--- config.mk ---
export PLATFORM = asap7
export DESIGN_NAME = writeback_queue
export DESIGN_NICKNAME = d
export VERILOG_FILES = /design/src/rtl/writeback_queue.sv
export SDC_FILE = /design/constraint.sdc
export NUM_CORES = 1
export LEC_CHECK = 0
export BUFFER_PORTS_ARGS = -buffer_cell BUFx2_ASAP7_75t_R
export CAP_MARGIN = 20
export CELL_PAD_IN_SITES_DETAIL_PLACEMENT = 0
export CELL_PAD_IN_SITES_GLOBAL_PLACEMENT = 2
export CORE_MARGIN = 0.75
export CORE_UTILIZATION = 44
export CORNER = BC
export DETAILED_ROUTE_END_ITERATION = 8
export PLACE_DENSITY_LB_ADDON = 0.1
export SLEW_MARGIN = 10
export SYNTH_ARGS = -nofsm -noshare
export SYNTH_HDL_FRONTEND = slang
export SYNTH_SLANG_ARGS = --single-unit
export TNS_END_PERCENT = 50
--- constraint.sdc ---
# times in ps, capacitances in fF
create_clock -name clock_i -period 736 [get_ports clock_i]
set_clock_uncertainty 20 [all_clocks]
set_input_delay 147.2 -clock clock_i [delete_from_list [all_inputs] [get_ports clock_i]]
set_output_delay 147.2 -clock clock_i [all_outputs]
set_load 2 [all_outputs]
--- src/rtl/writeback_queue.sv ---
// Writeback queue: funnels two execution writeback ports into one register-file write port.
// Optional feature macro WBQ_BYPASS_EN: an empty queue forwards the oldest new write straight to the output.
module writeback_queue #(
    parameter int regWidth  = 5,
    parameter int dataWidth = 64,
    parameter int DEPTH     = 8
) (
    input  logic                   clock_i,
    input  logic                   reset_i,
    input  logic                   flush_i,
    input  logic                   reg1WritebackEnable_i,
    input  logic                   reg2WritebackEnable_i,
    input  logic [regWidth-1:0]    reg1WritebackAddress_i,
    input  logic [regWidth-1:0]    reg2WritebackAddress_i,
    input  logic [dataWidth-1:0]   reg1WritebackVal_i,
    input  logic [dataWidth-1:0]   reg2WritebackVal_i,
    input  logic                   condRegUpdateEnable_i,
    input  logic [31:0]            newCRVal_i,
    output logic                   stall_o,
    output logic                   wbEnable_o,
    output logic [regWidth-1:0]    wbAddress_o,
    output logic [dataWidth-1:0]   wbVal_o,
    output logic                   crWriteEnable_o,
    output logic [31:0]            crVal_o,
    output logic [$clog2(DEPTH):0] count_o,
    output logic                   overflow_o
);
    localparam int AW          = $clog2(DEPTH);
    localparam int CW          = AW + 1;
    localparam int CW1         = CW + 1;
    localparam int EW          = regWidth + dataWidth;
    localparam int STALL_LIMIT = DEPTH - 2;
    localparam logic [CW:0]   DEPTH_W = DEPTH[CW:0];
    localparam logic [CW-1:0] STALL_W = STALL_LIMIT[CW-1:0];

    logic [EW-1:0]        mem_r [DEPTH];
    logic [AW-1:0]        rd_ptr_r, wr_ptr_r, rd_ptr_nxt_s, wr_ptr_nxt_s, wr_ptr_inc_s;
    logic [CW-1:0]        count_r, count_nxt_s;
    logic                 wb_en_r, wb_en_nxt_s;
    logic [regWidth-1:0]  wb_addr_r, wb_addr_nxt_s;
    logic [dataWidth-1:0] wb_val_r, wb_val_nxt_s;
    logic                 cr_en_r, cr_en_nxt_s;
    logic [31:0]          cr_val_r, cr_val_nxt_s;
    logic                 overflow_r, overflow_nxt_s;
    logic                 deq_s, bypass_s, drop_s, mem_we0_s, mem_we1_s;
    logic [1:0]           req_cnt_s, enq_cnt_s;
    logic [CW:0]          free_s;
    logic [EW-1:0]        first_ent_s, second_ent_s, enq0_ent_s, head_ent_s;

    // Request decode: order the new writes, decide bypass and whether they fit.
    always_comb begin
        req_cnt_s = {1'b0, reg1WritebackEnable_i} + {1'b0, reg2WritebackEnable_i};
        if (reg1WritebackEnable_i) begin
            first_ent_s = {reg1WritebackAddress_i, reg1WritebackVal_i};
        end else begin
            first_ent_s = {reg2WritebackAddress_i, reg2WritebackVal_i};
        end
        second_ent_s = {reg2WritebackAddress_i, reg2WritebackVal_i};
        deq_s        = (count_r != {CW{1'b0}});
`ifdef WBQ_BYPASS_EN
        bypass_s = !deq_s && (req_cnt_s != 2'd0);
`else
        bypass_s = 1'b0;
`endif
        if (bypass_s) begin
            enq_cnt_s  = req_cnt_s - 2'd1;
            enq0_ent_s = second_ent_s;
        end else begin
            enq_cnt_s  = req_cnt_s;
            enq0_ent_s = first_ent_s;
        end
        // Slots freed by this edge's dequeue are usable by this edge's writes.
        free_s       = DEPTH_W - {1'b0, count_r} + CW1'(deq_s);
        drop_s       = (CW1'(enq_cnt_s) > free_s);
        head_ent_s   = mem_r[rd_ptr_r];
        wr_ptr_inc_s = wr_ptr_r + AW'(1'b1);
    end

    // Next-state: flush wins over everything, overflowing writes are dropped whole.
    always_comb begin
        count_nxt_s    = count_r;
        rd_ptr_nxt_s   = rd_ptr_r;
        wr_ptr_nxt_s   = wr_ptr_r;
        wb_en_nxt_s    = 1'b0;
        wb_addr_nxt_s  = wb_addr_r;
        wb_val_nxt_s   = wb_val_r;
        cr_en_nxt_s    = 1'b0;
        cr_val_nxt_s   = cr_val_r;
        overflow_nxt_s = overflow_r;
        mem_we0_s      = 1'b0;
        mem_we1_s      = 1'b0;
        if (flush_i) begin
            count_nxt_s  = {CW{1'b0}};
            rd_ptr_nxt_s = {AW{1'b0}};
            wr_ptr_nxt_s = {AW{1'b0}};
        end else begin
            if (bypass_s) begin
                wb_en_nxt_s                  = 1'b1;
                {wb_addr_nxt_s, wb_val_nxt_s} = first_ent_s;
            end else if (deq_s) begin
                wb_en_nxt_s                  = 1'b1;
                {wb_addr_nxt_s, wb_val_nxt_s} = head_ent_s;
            end else begin
                wb_en_nxt_s = 1'b0;
            end
            if (drop_s) begin
                overflow_nxt_s = 1'b1;
                count_nxt_s    = count_r - CW'(deq_s);
            end else begin
                mem_we0_s    = (enq_cnt_s != 2'd0);
                mem_we1_s    = (enq_cnt_s == 2'd2);
                count_nxt_s  = count_r + CW'(enq_cnt_s) - CW'(deq_s);
                wr_ptr_nxt_s = wr_ptr_r + AW'(enq_cnt_s);
            end
            rd_ptr_nxt_s = rd_ptr_r + AW'(deq_s);
            cr_en_nxt_s  = condRegUpdateEnable_i;
            cr_val_nxt_s = newCRVal_i;
        end
    end

    // Storage array: no reset, entries beyond the read pointer are never observed.
    always_ff @(posedge clock_i) begin
        if (mem_we0_s) begin
            mem_r[wr_ptr_r] <= enq0_ent_s;
        end
        if (mem_we1_s) begin
            mem_r[wr_ptr_inc_s] <= second_ent_s;
        end
    end

    // Control and output registers.
    always_ff @(posedge clock_i or negedge reset_i) begin
        if (!reset_i) begin
            count_r    <= {CW{1'b0}};
            rd_ptr_r   <= {AW{1'b0}};
            wr_ptr_r   <= {AW{1'b0}};
            wb_en_r    <= 1'b0;
            wb_addr_r  <= {regWidth{1'b0}};
            wb_val_r   <= {dataWidth{1'b0}};
            cr_en_r    <= 1'b0;
            cr_val_r   <= 32'd0;
            overflow_r <= 1'b0;
        end else begin
            count_r    <= count_nxt_s;
            rd_ptr_r   <= rd_ptr_nxt_s;
            wr_ptr_r   <= wr_ptr_nxt_s;
            wb_en_r    <= wb_en_nxt_s;
            wb_addr_r  <= wb_addr_nxt_s;
            wb_val_r   <= wb_val_nxt_s;
            cr_en_r    <= cr_en_nxt_s;
            cr_val_r   <= cr_val_nxt_s;
            overflow_r <= overflow_nxt_s;
        end
    end

    assign stall_o         = (count_r > STALL_W);
    assign wbEnable_o      = wb_en_r;
    assign wbAddress_o     = wb_addr_r;
    assign wbVal_o         = wb_val_r;
    assign crWriteEnable_o = cr_en_r;
    assign crVal_o         = cr_val_r;
    assign count_o         = count_r;
    assign overflow_o      = overflow_r;

endmodule

After elaboration in Yosys (flattened, before gate mapping)
Memories as Yosys holds them, arrays and structs flattened. A register that Yosys moved wholly into a read port is not among the register bits.
Index checks and enable logic that the tools add are counted.

word-level totals
  memories kept = 1
  flip-flop bits (word level) = 45
  memory bits (writable) = 552
  input port bits = 176
  output and inout bits = 109
  logic and storage cells = 44

operators by class
  bitwise gates (word level) = 1
  order comparisons = 2
  reductions and logical operators = 5
  mux-type cells = 17
  equal/unequal tests = 2
  add/sub/neg operators = 9

memory list
  memory  words  width  rd ports  clocked after Yosys merged registers in  wr ports  line  source
  mem_r   8      69     1         1                                        2         36    logic [EW-1:0] mem_r [DEPTH];

operator list
  operator                                            number
  two-way mux 69 bit                                  1
  two-way mux 1 bit                                   11
  two-way mux 3 bit                                   3
  two-way mux 4 bit                                   2
  subtractor 4 x 1 -> 4 bit                           2
  adder 5 x 1 -> 5 bit                                1
  > comparator 2 x 5 -> 1 bit                         1
  subtractor 4 x 4 -> 5 bit, first input constant     1
  adder 4 x 2 -> 4 bit                                1
  > comparator 4 x 3 -> 1 bit, second input constant  1
  AND reduction 2 bit                                 2
  nonzero test 4 bit                                  1
  adder 3 x 1 -> 3 bit                                1
  adder 3 x 1 -> 3 bit, second input constant         1
  adder 3 x 2 -> 3 bit                                1
  adder 1 x 1 -> 2 bit                                1
  == test 2 bit, second input constant                1
  != test 2 bit, second input constant                1
  nonzero test 2 bit                                  1
  logical NOT 1 bit                                   1
  NOT 1 bit                                           1

Depth between registers and ports, before layout
Gate-level depths: netlist of the first run.

  word-level depth = 7
  depth in mapped cells = 10
  depth with buffers taken out = 9

Worst setup path after synthesis of the first run
OpenSTA, ideal clock, no wires.

  path kind = input-to-reg
  start point = in reg1WritebackEnable_i
  end point = reg count_r[3] (netlist: count_o[3])
  setup time = 15.2 ps
  path buffers = 4
  required time = 700.8 ps
  stages = 10
  arrival time = 340.4 ps
  slack = 360.3 ps
  cell sequence = BUFx6f BUFx2 BUFx2 BUFx2 OA21x2 FAx1 XNOR2x2 XNOR2x2 AO21x1 AOI21x1

on the way
  cells in the longest elaborated chain, start to end = 5
  elaborated cells between the ends (all ways) = 6
  classes of those cells = add/sub (3); order compare (1); mux (2)

ends and longest elaborated chain
  element                    line  source
  start, declared            11    input logic reg1WritebackEnable_i,
  adder 1 x 1 -> 2 bit (*)   52    req_cnt_s = {1'b0, reg1WritebackEnable_i} + {1'b0, reg2WritebackEnable_i};
  adder 4 x 2 -> 4 bit       112   count_nxt_s = count_r + CW'(enq_cnt_s) - CW'(deq_s);
  subtractor 4 x 1 -> 4 bit  112
  two-way mux 4 bit (*)      106   if (drop_s) begin
  two-way mux 4 bit (*)      92    if (flush_i) begin
  net count_nxt_s[3]         38    logic [CW-1:0] count_r, count_nxt_s;
  end signal, assigned       134   count_r <= {CW{1'b0}};
  end signal, assigned       144   count_r <= count_nxt_s;
  end, declared              38

Mark *: on every way through the listed nets, which the timed path passes. The rest lies on a longest branch.
A chain may end at the register's enable or synchronous reset.

==> summary.md, run 1 <==
| Metric | Value |
|---|---|
| Most used DFF post-synth | `DFFHQNx1` |
| Placed cell count | `4,256` |
| Clk Latency, worst-skew pair | `77 ps` |
| Area delta synth->final | `5.41%` |
| Final instance area | `531 um2` |
| Synth cell types | `39` |
| Slowest cell on crit path | `NAND2x1` |
| Maximum vdd ir drop | `4310 uV` |
| Worst Path Max Fanout | `36` |
| Max incr delay on CP | `135 ps` |
| Worst slew margin | `0.0970` |
| Die Footprint | `1250 um2` |
| Gpl congestion | `0.563` |
| Cts bufs inserted | `38` |
| DRC viols | `0` |
| Non-Filler Instances | `4,326` |
| Crit-path cells | `BUFx2, NAND2x1, AO21x1, OA21x2, NAND2x1, AO222x2` |
| WL/cell | `3.72 um` |
| Hold Vio Cnt, Final | `0` |
| Post-CTS setup buffers | `0` |
| Commonest cells after routing, fill and taps aside | `INVx1 (581), DFFHQNx1 (552), AO21x1 (402)` |
| Pleak | `301 nW` |
| # IOs | `285` |
| Post-DP Area | `514 um2` |
| RSZ-0062 raised after global routing | `false` |
| Commonest non-fill, non-tap cell in the layout | `INVx1` |
| Setup violators final | `0` |
| Critical path arrival | `518 ps` |
| CP Launch Type | `primary input` |
| CORE AREA | `1140 um2` |
| Fin crit period | `475 ps` |
| Final slew viol count | `0` |
| Clk sinks | `666` |
| Critical Path RT | `778 ps` |
| Fin Setup TNS | `0 ps` |
| Largest net degree at the start of global routing | `125` |
| First-pass DRT Iterations | `5` |
| Dpl hpwl | `9220 um` |
| Cells after Synth | `3,893` |
| Power Density | `13,500 nW/um2` |
| Warnings from Yosys | `1` |
| Worst Tran Pin Value | `289 ps` |
| Total gr overflow | `0` |
| FP Rows | `125` |
| Sequential area share after synthesis | `0.405` |
| Clk buf depth | `3` |
| Crit path capture type | `flop` |
| Worst-path clk slew | `13 ps` |
| PortBufs | `284` |
| Cell mode on critical path | `NAND2x1` |
| Detailed-route via count | `40.0k` |
| Number of global-route vias before repair | `33.5k` |
| Cts hold-fix bufs | `0` |
| Final period utilization | `0.646` |
| Final nets | `4,161` |
| First-pass GRT wire length | `22,300 um` |
| Async S/R FF share, synth | `0.171` |
| DR iter-0 viols | `1,167` |
| HP Class | `reg2reg` |
| ANT nets after route | `0` |
| All-Layer GR Usage | `0.150` |
| Avg Cell Area, Syn | `0.129 um2` |
| Fraction of layout cells with a size suffix above 1 | `0.367` |
| Pre-CTS setup slack | `183 ps` |
| CTS tree | `done` |
| Maxcap violations | `0` |
| Synth Cell Area | `504 um2` |
| Status | `finished, final reports clean` |
| Yosys top cell area share | `0.320` |
| Diode count | `0` |
| Vias per cell | `9.24` |
| Resize count post-CTS | `0` |
| CTS root buf | `BUFx8` |
| WHS | `25.3 ps` |
| Yosys reg bits | `666` |
| Kind of critical path | `in2reg` |
| Die width | `35.3 um` |
| Htree depth | `2` |
| Worst setup margin | `261 ps` |
| Dominant cells by area after synthesis | `DFFHQNx1 (32%), DFFASRHQNx1 (8.6%), OA211x2 (8.6%)` |
| Initial core utilization | `0.442` |
| Area leader, netlist | `DFFHQNx1` |
| Routed WL | `16,100 um` |
| Max Clk Rate | `2100 MHz` |
| Die height | `35.3 um` |
[worst max-delay path, delay by kind of cell]
kind	cells	cell delay, ps
simple gates	2	160
compound gates	3	125
buf+inv	1	44
[worst paths after layout]
path                                  startpoint             end  slack (ps)  cells after the start
min in group asynchronous                reset_i  wbAddress_o[1]          65                      1
hold / removal                      mem_r[4][59]    mem_r[4][59]          25                      2
hold reg to reg                     mem_r[4][59]    mem_r[4][59]          25                      2
setup / recovery           reg1WritebackEnable_i     mem_r[2][9]         261                      6
setup reg to reg                     wr_ptr_r[2]    mem_r[6][45]         264                      5
max in group asynchronous                reset_i     crVal_o[14]         495                      2
[kinds of logic (layout without fill, tap and decap cells)]
kind of cell / after synthesis / in the layout / synth area share
AO/OA/AOI/OAI: 1346 / 1346 / 0.326
XOR/XNOR: 7 / 7 / 0.00223
adder cells (fa/ha/maj): 1 / 1 / 0.000405
buffers and inverters: 981 / 988 / 0.110
flip-flops: 666 / 666 / 0.405
other: 1 / 114 / 0.0000868
AND/OR/NAND/NOR: 891 / 891 / 0.156
[report_power, final]
| part | internal, mW | switching, mW |
|---|---|---|
| Combinational | 1.75 | 1.40 |
| Sequential | 2.48 | 0.371 |
| Clock | 0.610 | 0.523 |
| Total | 4.85 | 2.30 |
[per-layer routing]
metal / share of wire / routed length [um] / GRT usage / vias to the layer above
M1: - / - / - / 13900
M6: 0 / 0 / 0 / 0
M3: 0.49 / 7830 / 0.308 / 2974
M5: 0.021 / 340 / 0.0205 / 2
M4: 0.10 / 1640 / 0.0307 / 326
M2: 0.39 / 6280 / 0.366 / 22800
M7: 0 / 0 / 0 / -
[Yosys cell counts (all sizes together) (2+ instances only)]
master	n
AND2	137
AND3	58
AND4	4
AO21	403
AO22	15
AO221	34
AO222	94
AOI21	2
AOI211	2
AOI22	22
BUF	398
DFFASRHQN	114
DFFHQN	552
INV	583
NAND2	331
NOR2	130
NOR3	2
OA21	163
OA211	370
OA222	233
OAI21	4
OR2	50
OR3	172
OR4	2
OR5	4
XNOR2	6
[through the flow]
step	util	power [mW]
finish	0.465	7.15
detailed placement	0.451	6.01
global route	0.465	7.34
CTS	0.465	7.12
floorplan	-	5.59
global placement	0.451	6.01
[registers in the layout, summed over array words and instances, names as in the netlist]
register         cells
count_o              4
rd_ptr_r             3
overflow_o           1
wbVal_o             64
crVal_o             32
wr_ptr_r             3
crWriteEnable_o      1
wbEnable_o           1
mem_r              552
wbAddress_o          5
[cell type report]
type / instances / area, um2
inverters: 583 / 25.5
well taps: 313 / 9.13
tie cells: 114 / 4.99
repair buffers: 336 / 26.1
multi-input cells: 2245 / 244
fillers: 6087 / 610
clock buffers: 57 / 15.7
clock inverters: 12 / 1.01
flip-flops and latches: 666 / 204
Power figures use the tool's default switching activity.
==> inputs of run 2 (changes only) <==
--- a/config.mk
+++ b/config.mk
@@ -10,7 +10,7 @@
 export CELL_PAD_IN_SITES_DETAIL_PLACEMENT = 0
 export CELL_PAD_IN_SITES_GLOBAL_PLACEMENT = 2
 export CORE_MARGIN = 0.75
-export CORE_UTILIZATION = 44
+export CORE_UTILIZATION = 41
 export CORNER = BC
 export DETAILED_ROUTE_END_ITERATION = 8
 export PLACE_DENSITY_LB_ADDON = 0.1
==> constraint.sdc (replaced) <==
# times in ps, capacitances in fF
create_clock -name clock_i -period 440 [get_ports clock_i]
set_clock_uncertainty 20 [all_clocks]
set_input_delay 88 -clock clock_i [delete_from_list [all_inputs] [get_ports clock_i]]
set_output_delay 88 -clock clock_i [all_outputs]
set_load 2 [all_outputs]
==> run 2 against run 1 <==
  * Worst setup slack worse by 170 ps
  * Final cell count is 3.2% higher
  * Non-clock buffer count is 126 higher
  * Total power is 68% higher
  * Sequential share of layout area is 0.86 points lower
  * Flip-flop and latch count stayed put
  * Count of clock-buffer cells in the layout is 8 higher
  * Largest cell class unchanged
==> summary.md, run 2 (synthesis gave the netlist of run 1 again) <==
| Metric | Value |
|---|---|
| Number of global-route vias before repair | `34.4k (+2.6%)` |
| Max reg flops | `552 (unchanged)` |
| Power Density | `22,100 nW/um2 (+64%)` |
| Commonest cells after routing, fill and taps aside | `INVx1 (580), DFFHQNx1 (552), AO21x1 (402)` |
| Commonest non-fill, non-tap cell in the layout | `INVx1` |
| Detailed-route via count | `41.0k (+2.6%)` |
| Hold Vio Cnt, Final | `0 (unchanged)` |
| Clk buf depth | `3 (unchanged)` |
| DR iter-0 viols | `1,152 (-1.3%)` |
| FP Rows | `129 (+3.2%)` |
| First-pass DRT Iterations | `4 (-1)` |
| Area delta synth->final | `7.81%` |
| Die width | `36.6 um (+3.4%)` |
| Worst-path clk slew | `17 ps (+4 ps)` |
| Status | `finished, final reports clean` |
| Slowest cell on crit path | `DFFASRHQNx1` |
| Gpl congestion | `0.568 (+0.73%)` |
| Critical Path RT | `493 ps (-286 ps)` |
| First-pass GRT wire length | `23,600 um (+6.1%)` |
| Die Footprint | `1340 um2 (+7.0%)` |
| PortBufs | `284 (unchanged)` |
| Die height | `36.6 um (+3.4%)` |
| Routed WL | `17,200 um (+6.7%)` |
| Worst slew margin | `0.428 (+0.330)` |
| Diode count | `0 (unchanged)` |
| Critical path arrival | `402 ps (-116 ps)` |
| Vias per cell | `9.18 (-0.60%)` |
| Worst Path Max Fanout | `15 (-58%)` |
| Crit-path leading delay family | `simple AND/OR/NAND/NOR gates` |
| Switching share of total power | `0.324 (+0.00289)` |
| All-Layer GR Usage | `0.148 (-0.00149)` |
| ANT nets after route | `0 (unchanged)` |
| Final period utilization | `0.794` |
| Cts bufs inserted | `39 (+2.6%)` |
| Psw | `3.89 mW (+69%)` |
| Fraction of layout cells with a size suffix above 1 | `0.387 (+0.0198)` |
| Kind of critical path | `reg2reg` |
| CTS tree | `done` |
| Max Clk Rate | `2860 MHz` |
| Dpl hpwl | `10,400 um (+13%)` |
| Post-CTS setup buffers | `0 (unchanged)` |
| Setup violators final | `0 (unchanged)` |
| CORE AREA | `1220 um2 (+6.8%)` |
| Maxcap violations | `0 (unchanged)` |
| Filler cell count | `6,364 (+4.6%)` |
| Clock share of power | `0.157 (-0.002)` |
| Fin Setup TNS | `0 ps (unchanged)` |
| Clk Latency, worst-skew pair | `78 ps (about the same)` |
| Placed cell count | `4,359 (+2.4%)` |
| HP Class | `in2reg` |
| Int Power | `8.10 mW (+67%)` |
| Pleak | `314 nW (+4.6%)` |
| Final nets | `4,288 (+3.1%)` |
| Resize count post-CTS | `0 (unchanged)` |
| Htree depth | `2 (unchanged)` |
| Crit path capture type | `flop` |
| Fin crit period | `349 ps` |
| # IOs | `285 (unchanged)` |
| CTS root buf | `BUFx8` |
| Clk sinks | `666 (unchanged)` |
| Largest net degree at the start of global routing | `91 (-27%)` |
| Final slew viol count | `0 (unchanged)` |
| Initial core utilization | `0.413 (-0.0282)` |
| DRC viols | `0 (unchanged)` |
| RSZ-0062 raised after global routing | `false` |
| Max incr delay on CP | `75 ps (-60 ps)` |
| Largest Register | `mem_r` |
| Crit-path cells | `INVx1, AND3x1, NAND2x2, BUFx3, OA21x2, OA21x2` |
| Seq pwr share | `0.398 (-0.002)` |
| WL/cell | `3.84 um (+3.4%)` |
| Worst path buffer plus inverter count | `2 (+1)` |
| Non-Filler Instances | `4,464 (+3.2%)` |
| Worst Tran Pin Value | `183 ps (-106 ps)` |
| CP Launch Type | `flop` |
| Cell mode on critical path | `OA21x2` |
| Maximum vdd ir drop | `5020 uV (+17%)` |
| Total gr overflow | `0 (unchanged)` |
| Gate power share | `0.445 (+0.003)` |
run 2: worst register-to-register path, stage by stage (launching register included):
cell         delay [ps]
DFFASRHQNx1          75
INVx1                41
AND3x1               65
NAND2x2              46
BUFx3                51
OA21x2               31
OA21x2               16
run 2: per-layer routing:
| layer | routed length [um] | share of wire | up-vias | global-route usage |
|---|---|---|---|---|
| M6 | 0 | 0 | 0 | 0 |
| M5 | 429 | 0.025 | 0 | 0.0264 |
| M3 | 8350 | 0.49 | 2910 | 0.306 |
| M7 | 0 | 0 | - | 0 |
| M1 | - | - | 14100 | - |
| M4 | 1680 | 0.098 | 349 | 0.0292 |
| M2 | 6700 | 0.39 | 23600 | 0.357 |
run 2: power by group through the flow:
stage                     Sequential, mW  Combinational (mW)  Clock, mW
after floorplan                     4.78                4.57          0
after global placement              4.85                5.27          0
after detailed placement            4.85                5.28          0
after CTS                           4.78                5.31       1.88
after global routing                4.83                5.56       1.95
final                               4.77                5.34       1.88
run 2: path summary, 6_finish.rpt:
check                      slack, ps      endpoint  depth (start not counted)      startpoint
max                               91  mem_r[2][24]                          6     wr_ptr_r[0]
min                               11   crVal_o[27]                          3  newCRVal_i[27]
max reg2reg                       91  mem_r[2][24]                          6     wr_ptr_r[0]
min reg2reg                       25  mem_r[4][15]                          2    mem_r[4][15]
min in group asynchronous         12   wbVal_o[25]                          2         reset_i
max in group asynchronous        288    count_o[2]                          3         reset_i
run 2: per-stage QoR:
stage	setup slack (ps)	util	instance area [um2]	hold WS (ps)	total power, mW
finish	90.7	0.446	543	11.4	12.0
global route	89.4	0.446	543	3.85	12.3
CTS	105	0.446	543	5.09	12.0
detailed placement	64.1	0.430	524	24.7	10.1
global placement	65.2	0.430	524	24.7	10.1
floorplan	124	-	509	23.8	9.35
run 2: area by class of cell:
class / count / area, um2 / area share
clock buffers: 65 / 15.9 / 0.0292
repair buffers: 462 / 38.0 / 0.0699
tie cells: 114 / 4.99 / 0.00918
inverters: 583 / 25.5 / 0.0470
flip-flops and latches: 666 / 204 / 0.376
multi-input cells: 2245 / 244 / 0.450
well taps: 323 / 9.42 / 0.0173
clock inverters: 6 / 0.758 / 0.00140
run 2: timing repair:
action                                  4_1_cts  5_1_grt
hold endpoints to repair                     38        0
endpoints found under the setup margin        0        0
hold buffers                                 34        0
==> inputs of run 3 (changes only) <==
==> constraint.sdc (replaced) <==
# times in ps, capacitances in fF
create_clock -name clock_i -period 360 [get_ports clock_i]
set_clock_uncertainty 20 [all_clocks]
set_input_delay 72 -clock clock_i [delete_from_list [all_inputs] [get_ports clock_i]]
set_output_delay 72 -clock clock_i [all_outputs]
set_load 2 [all_outputs]
==> run 3 against run 2 <==
  * Worst hold slack worse by 3.9 ps
  * Count of clock-buffer cells in the layout is 3 lower
  * Utilization is 0.94 points higher
  * Final cell count is 3.1% higher
  * Die area stayed put
  * Sequential power is 22% higher
  * Total power is 23% higher
  * Global-route usage is 0.11 points higher
  * Critical path depth is 3 higher
  * Clock power is 23% higher
  * Via count is 1.5% higher
  * Largest power group unchanged
==> summary.md, run 3 (synthesis gave the netlist of run 1 again) <==
| Metric | Value |
|---|---|
| Status | `finished, final reports clean` |
| Setup violators final | `0 (unchanged)` |
| FP Rows | `129 (unchanged)` |
| Worst path buffer plus inverter count | `0 (-2)` |
| Max reg flops | `552 (unchanged)` |
| Max Clk Rate | `3300 MHz (+15%)` |
| Dpl hpwl | `10,600 um (+1.9%)` |
| Post-CTS setup buffers | `0 (unchanged)` |
| Number of global-route vias before repair | `34.7k (+1.1%)` |
| Maxcap violations | `0 (unchanged)` |
| Critical Path RT | `402 ps (-91 ps)` |
| Vias per cell | `9.04 (-1.5%)` |
| Worst-path clk slew | `15 ps (-3 ps)` |
| Area delta synth->final | `10.1%` |
| WL/cell | `3.76 um (-2.2%)` |
| DR iter-0 viols | `1,192 (+3.5%)` |
| Pleak | `323 nW (+2.9%)` |
| Final nets | `4,427 (+3.2%)` |
| M4 WL | `1710 um (+1.5%)` |
| Fraction of layout cells with a size suffix above 1 | `0.407 (+0.0199)` |
| Commonest cells after routing, fill and taps aside | `INVx1 (580), DFFHQNx1 (552), BUFx2 (433)` |
| Hold Vio Cnt, Final | `0 (unchanged)` |
| Final core utilization | `0.455 (+0.00936)` |
| CTS tree | `done` |
| Crit path capture type | `flop` |
| CP Launch Type | `flop` |
| # IOs | `285 (unchanged)` |
| Htree depth | `2 (unchanged)` |
| Fin crit period | `303 ps (-46.2 ps)` |
| Area of the multi-input gates | `244 um2 (unchanged)` |
| Initial core utilization | `0.413 (unchanged)` |
| Crit-path leading delay family | `simple AND/OR/NAND/NOR gates` |
| Final period utilization | `0.842 (+0.0481)` |
| Routed WL | `17,300 um (+0.82%)` |
| Power Density | `26,500 nW/um2 (+20%)` |
| Die width | `36.6 um (unchanged)` |
| CORE AREA | `1220 um2 (unchanged)` |
| Resize count post-CTS | `0 (unchanged)` |
| Die Footprint | `1340 um2 (unchanged)` |
| WHS | `7.48 ps (-3.94 ps)` |
| RSZ-0062 raised after global routing | `false` |
| M2 wire length | `6730 um (+0.52%)` |
| Clk Latency, worst-skew pair | `79 ps (about the same)` |
| HP Class | `in2reg` |
| ANT nets after route | `0 (unchanged)` |
| Commonest non-fill, non-tap cell in the layout | `INVx1` |
| Maximum vdd ir drop | `6590 uV (+31%)` |
| WL M3 | `8490 um (+1.7%)` |
| CTS root buf | `BUFx8` |
| Detailed-route via count | `41.6k (+1.5%)` |
| Non-Filler Instances | `4,603 (+3.1%)` |
| Worst Path Max Fanout | `6 (-9)` |
| Largest net degree at the start of global routing | `77 (-15%)` |
| All-Layer GR Usage | `0.149 (+0.00111)` |
| Cts hold-fix bufs | `141 (+310%)` |
| Clk buf depth | `3 (unchanged)` |
| First-pass GRT wire length | `23,900 um (+0.97%)` |
| Final slew viol count | `0 (unchanged)` |
| Crit-path cells | `AND4x1, OR2x2, OA21x2, OA21x2, FAx1, XNOR2x2, XNOR2x2, AO21x1, AOI21x1` |
| PortBufs | `284 (unchanged)` |
| Kind of critical path | `reg2reg` |
| Diode count | `0 (unchanged)` |
| Worst slew margin | `0.412 (-0.0156)` |
| Cts bufs inserted | `39 (unchanged)` |
| Clk sinks | `666 (unchanged)` |
| Filler cell count | `6,487 (+1.9%)` |
| Gpl congestion | `0.573 (+0.95%)` |
| Largest Register | `mem_r` |
| Slowest cell on crit path | `DFFASRHQNx1` |
| Sequential Area | `204 um2 (unchanged)` |
| Fin Setup TNS | `0 ps (unchanged)` |
| Critical path arrival | `345 ps (-57 ps)` |
| DRC viols | `0 (unchanged)` |
| Total gr overflow | `0 (unchanged)` |
| Max incr delay on CP | `62 ps (-13 ps)` |
| Worst Tran Pin Value | `188 ps (+4.99 ps)` |
| Placed cell count | `4,391 (+0.73%)` |
| First-pass DRT Iterations | `4 (unchanged)` |
| Die height | `36.6 um (unchanged)` |
==> run 3: cell count changes in the layout (fill, tap and decap cells not counted), sizes merged <==
cell	change
BUF	+136
INV	+2
CKINVDC	+1
==> run 3: report_power, final <==
part           total [mW]  switching (mW)  internal, mW
logic                6.56            2.94          3.61
clock network        2.32            1.10          1.22
registers            5.82           0.737          5.08
==> run 3: layout make-up <==
class                   count  share of cell area
clock buffers              62              0.0281
clock inverters             9             0.00255
inverters                 583              0.0461
multi-input cells        2245               0.441
flip-flops and latches    666               0.368
well taps                 323              0.0170
tie cells                 114             0.00899
repair buffers            601              0.0884
==> run 3: metal layers <==
metal / vias to the layer above / part of all wire / track usage
M7: - / 0 / 0
M4: 353 / 0.099 / 0.0310
M5: 2 / 0.021 / 0.0212
M3: 3116 / 0.49 / 0.312
M1: 14400 / - / -
M6: 0 / 0 / 0
M2: 23800 / 0.39 / 0.359
==> run 3: stage by stage <==
stage	worst slack, ps	instance area [um2]	total power [mW]
global placement	22.6	527	12.4
finish	56.9	554	14.7
CTS	54.7	554	14.7
global route	49.1	554	15.1
detailed placement	21.3	527	12.4
floorplan	59.5	509	11.4
==> run 3: worst paths after layout <==
kind                                 from  slack [ps]            to  cells past startpoint
max                            count_o[2]          57    count_o[3]                      9
min                        newCRVal_i[10]           7   crVal_o[10]                      4
max reg2reg                    count_o[2]          57    count_o[3]                      9
min reg2reg                  mem_r[4][48]          25  mem_r[4][48]                      2
max in group asynchronous         reset_i         236   wbVal_o[40]                      4
min in group asynchronous         reset_i          16    overflow_o                      3
==> run 3: worst min-delay path, cell delays in order <==
cell	delay, ps
BUFx2	10
BUFx2	12
BUFx2	12
AO21x1	13
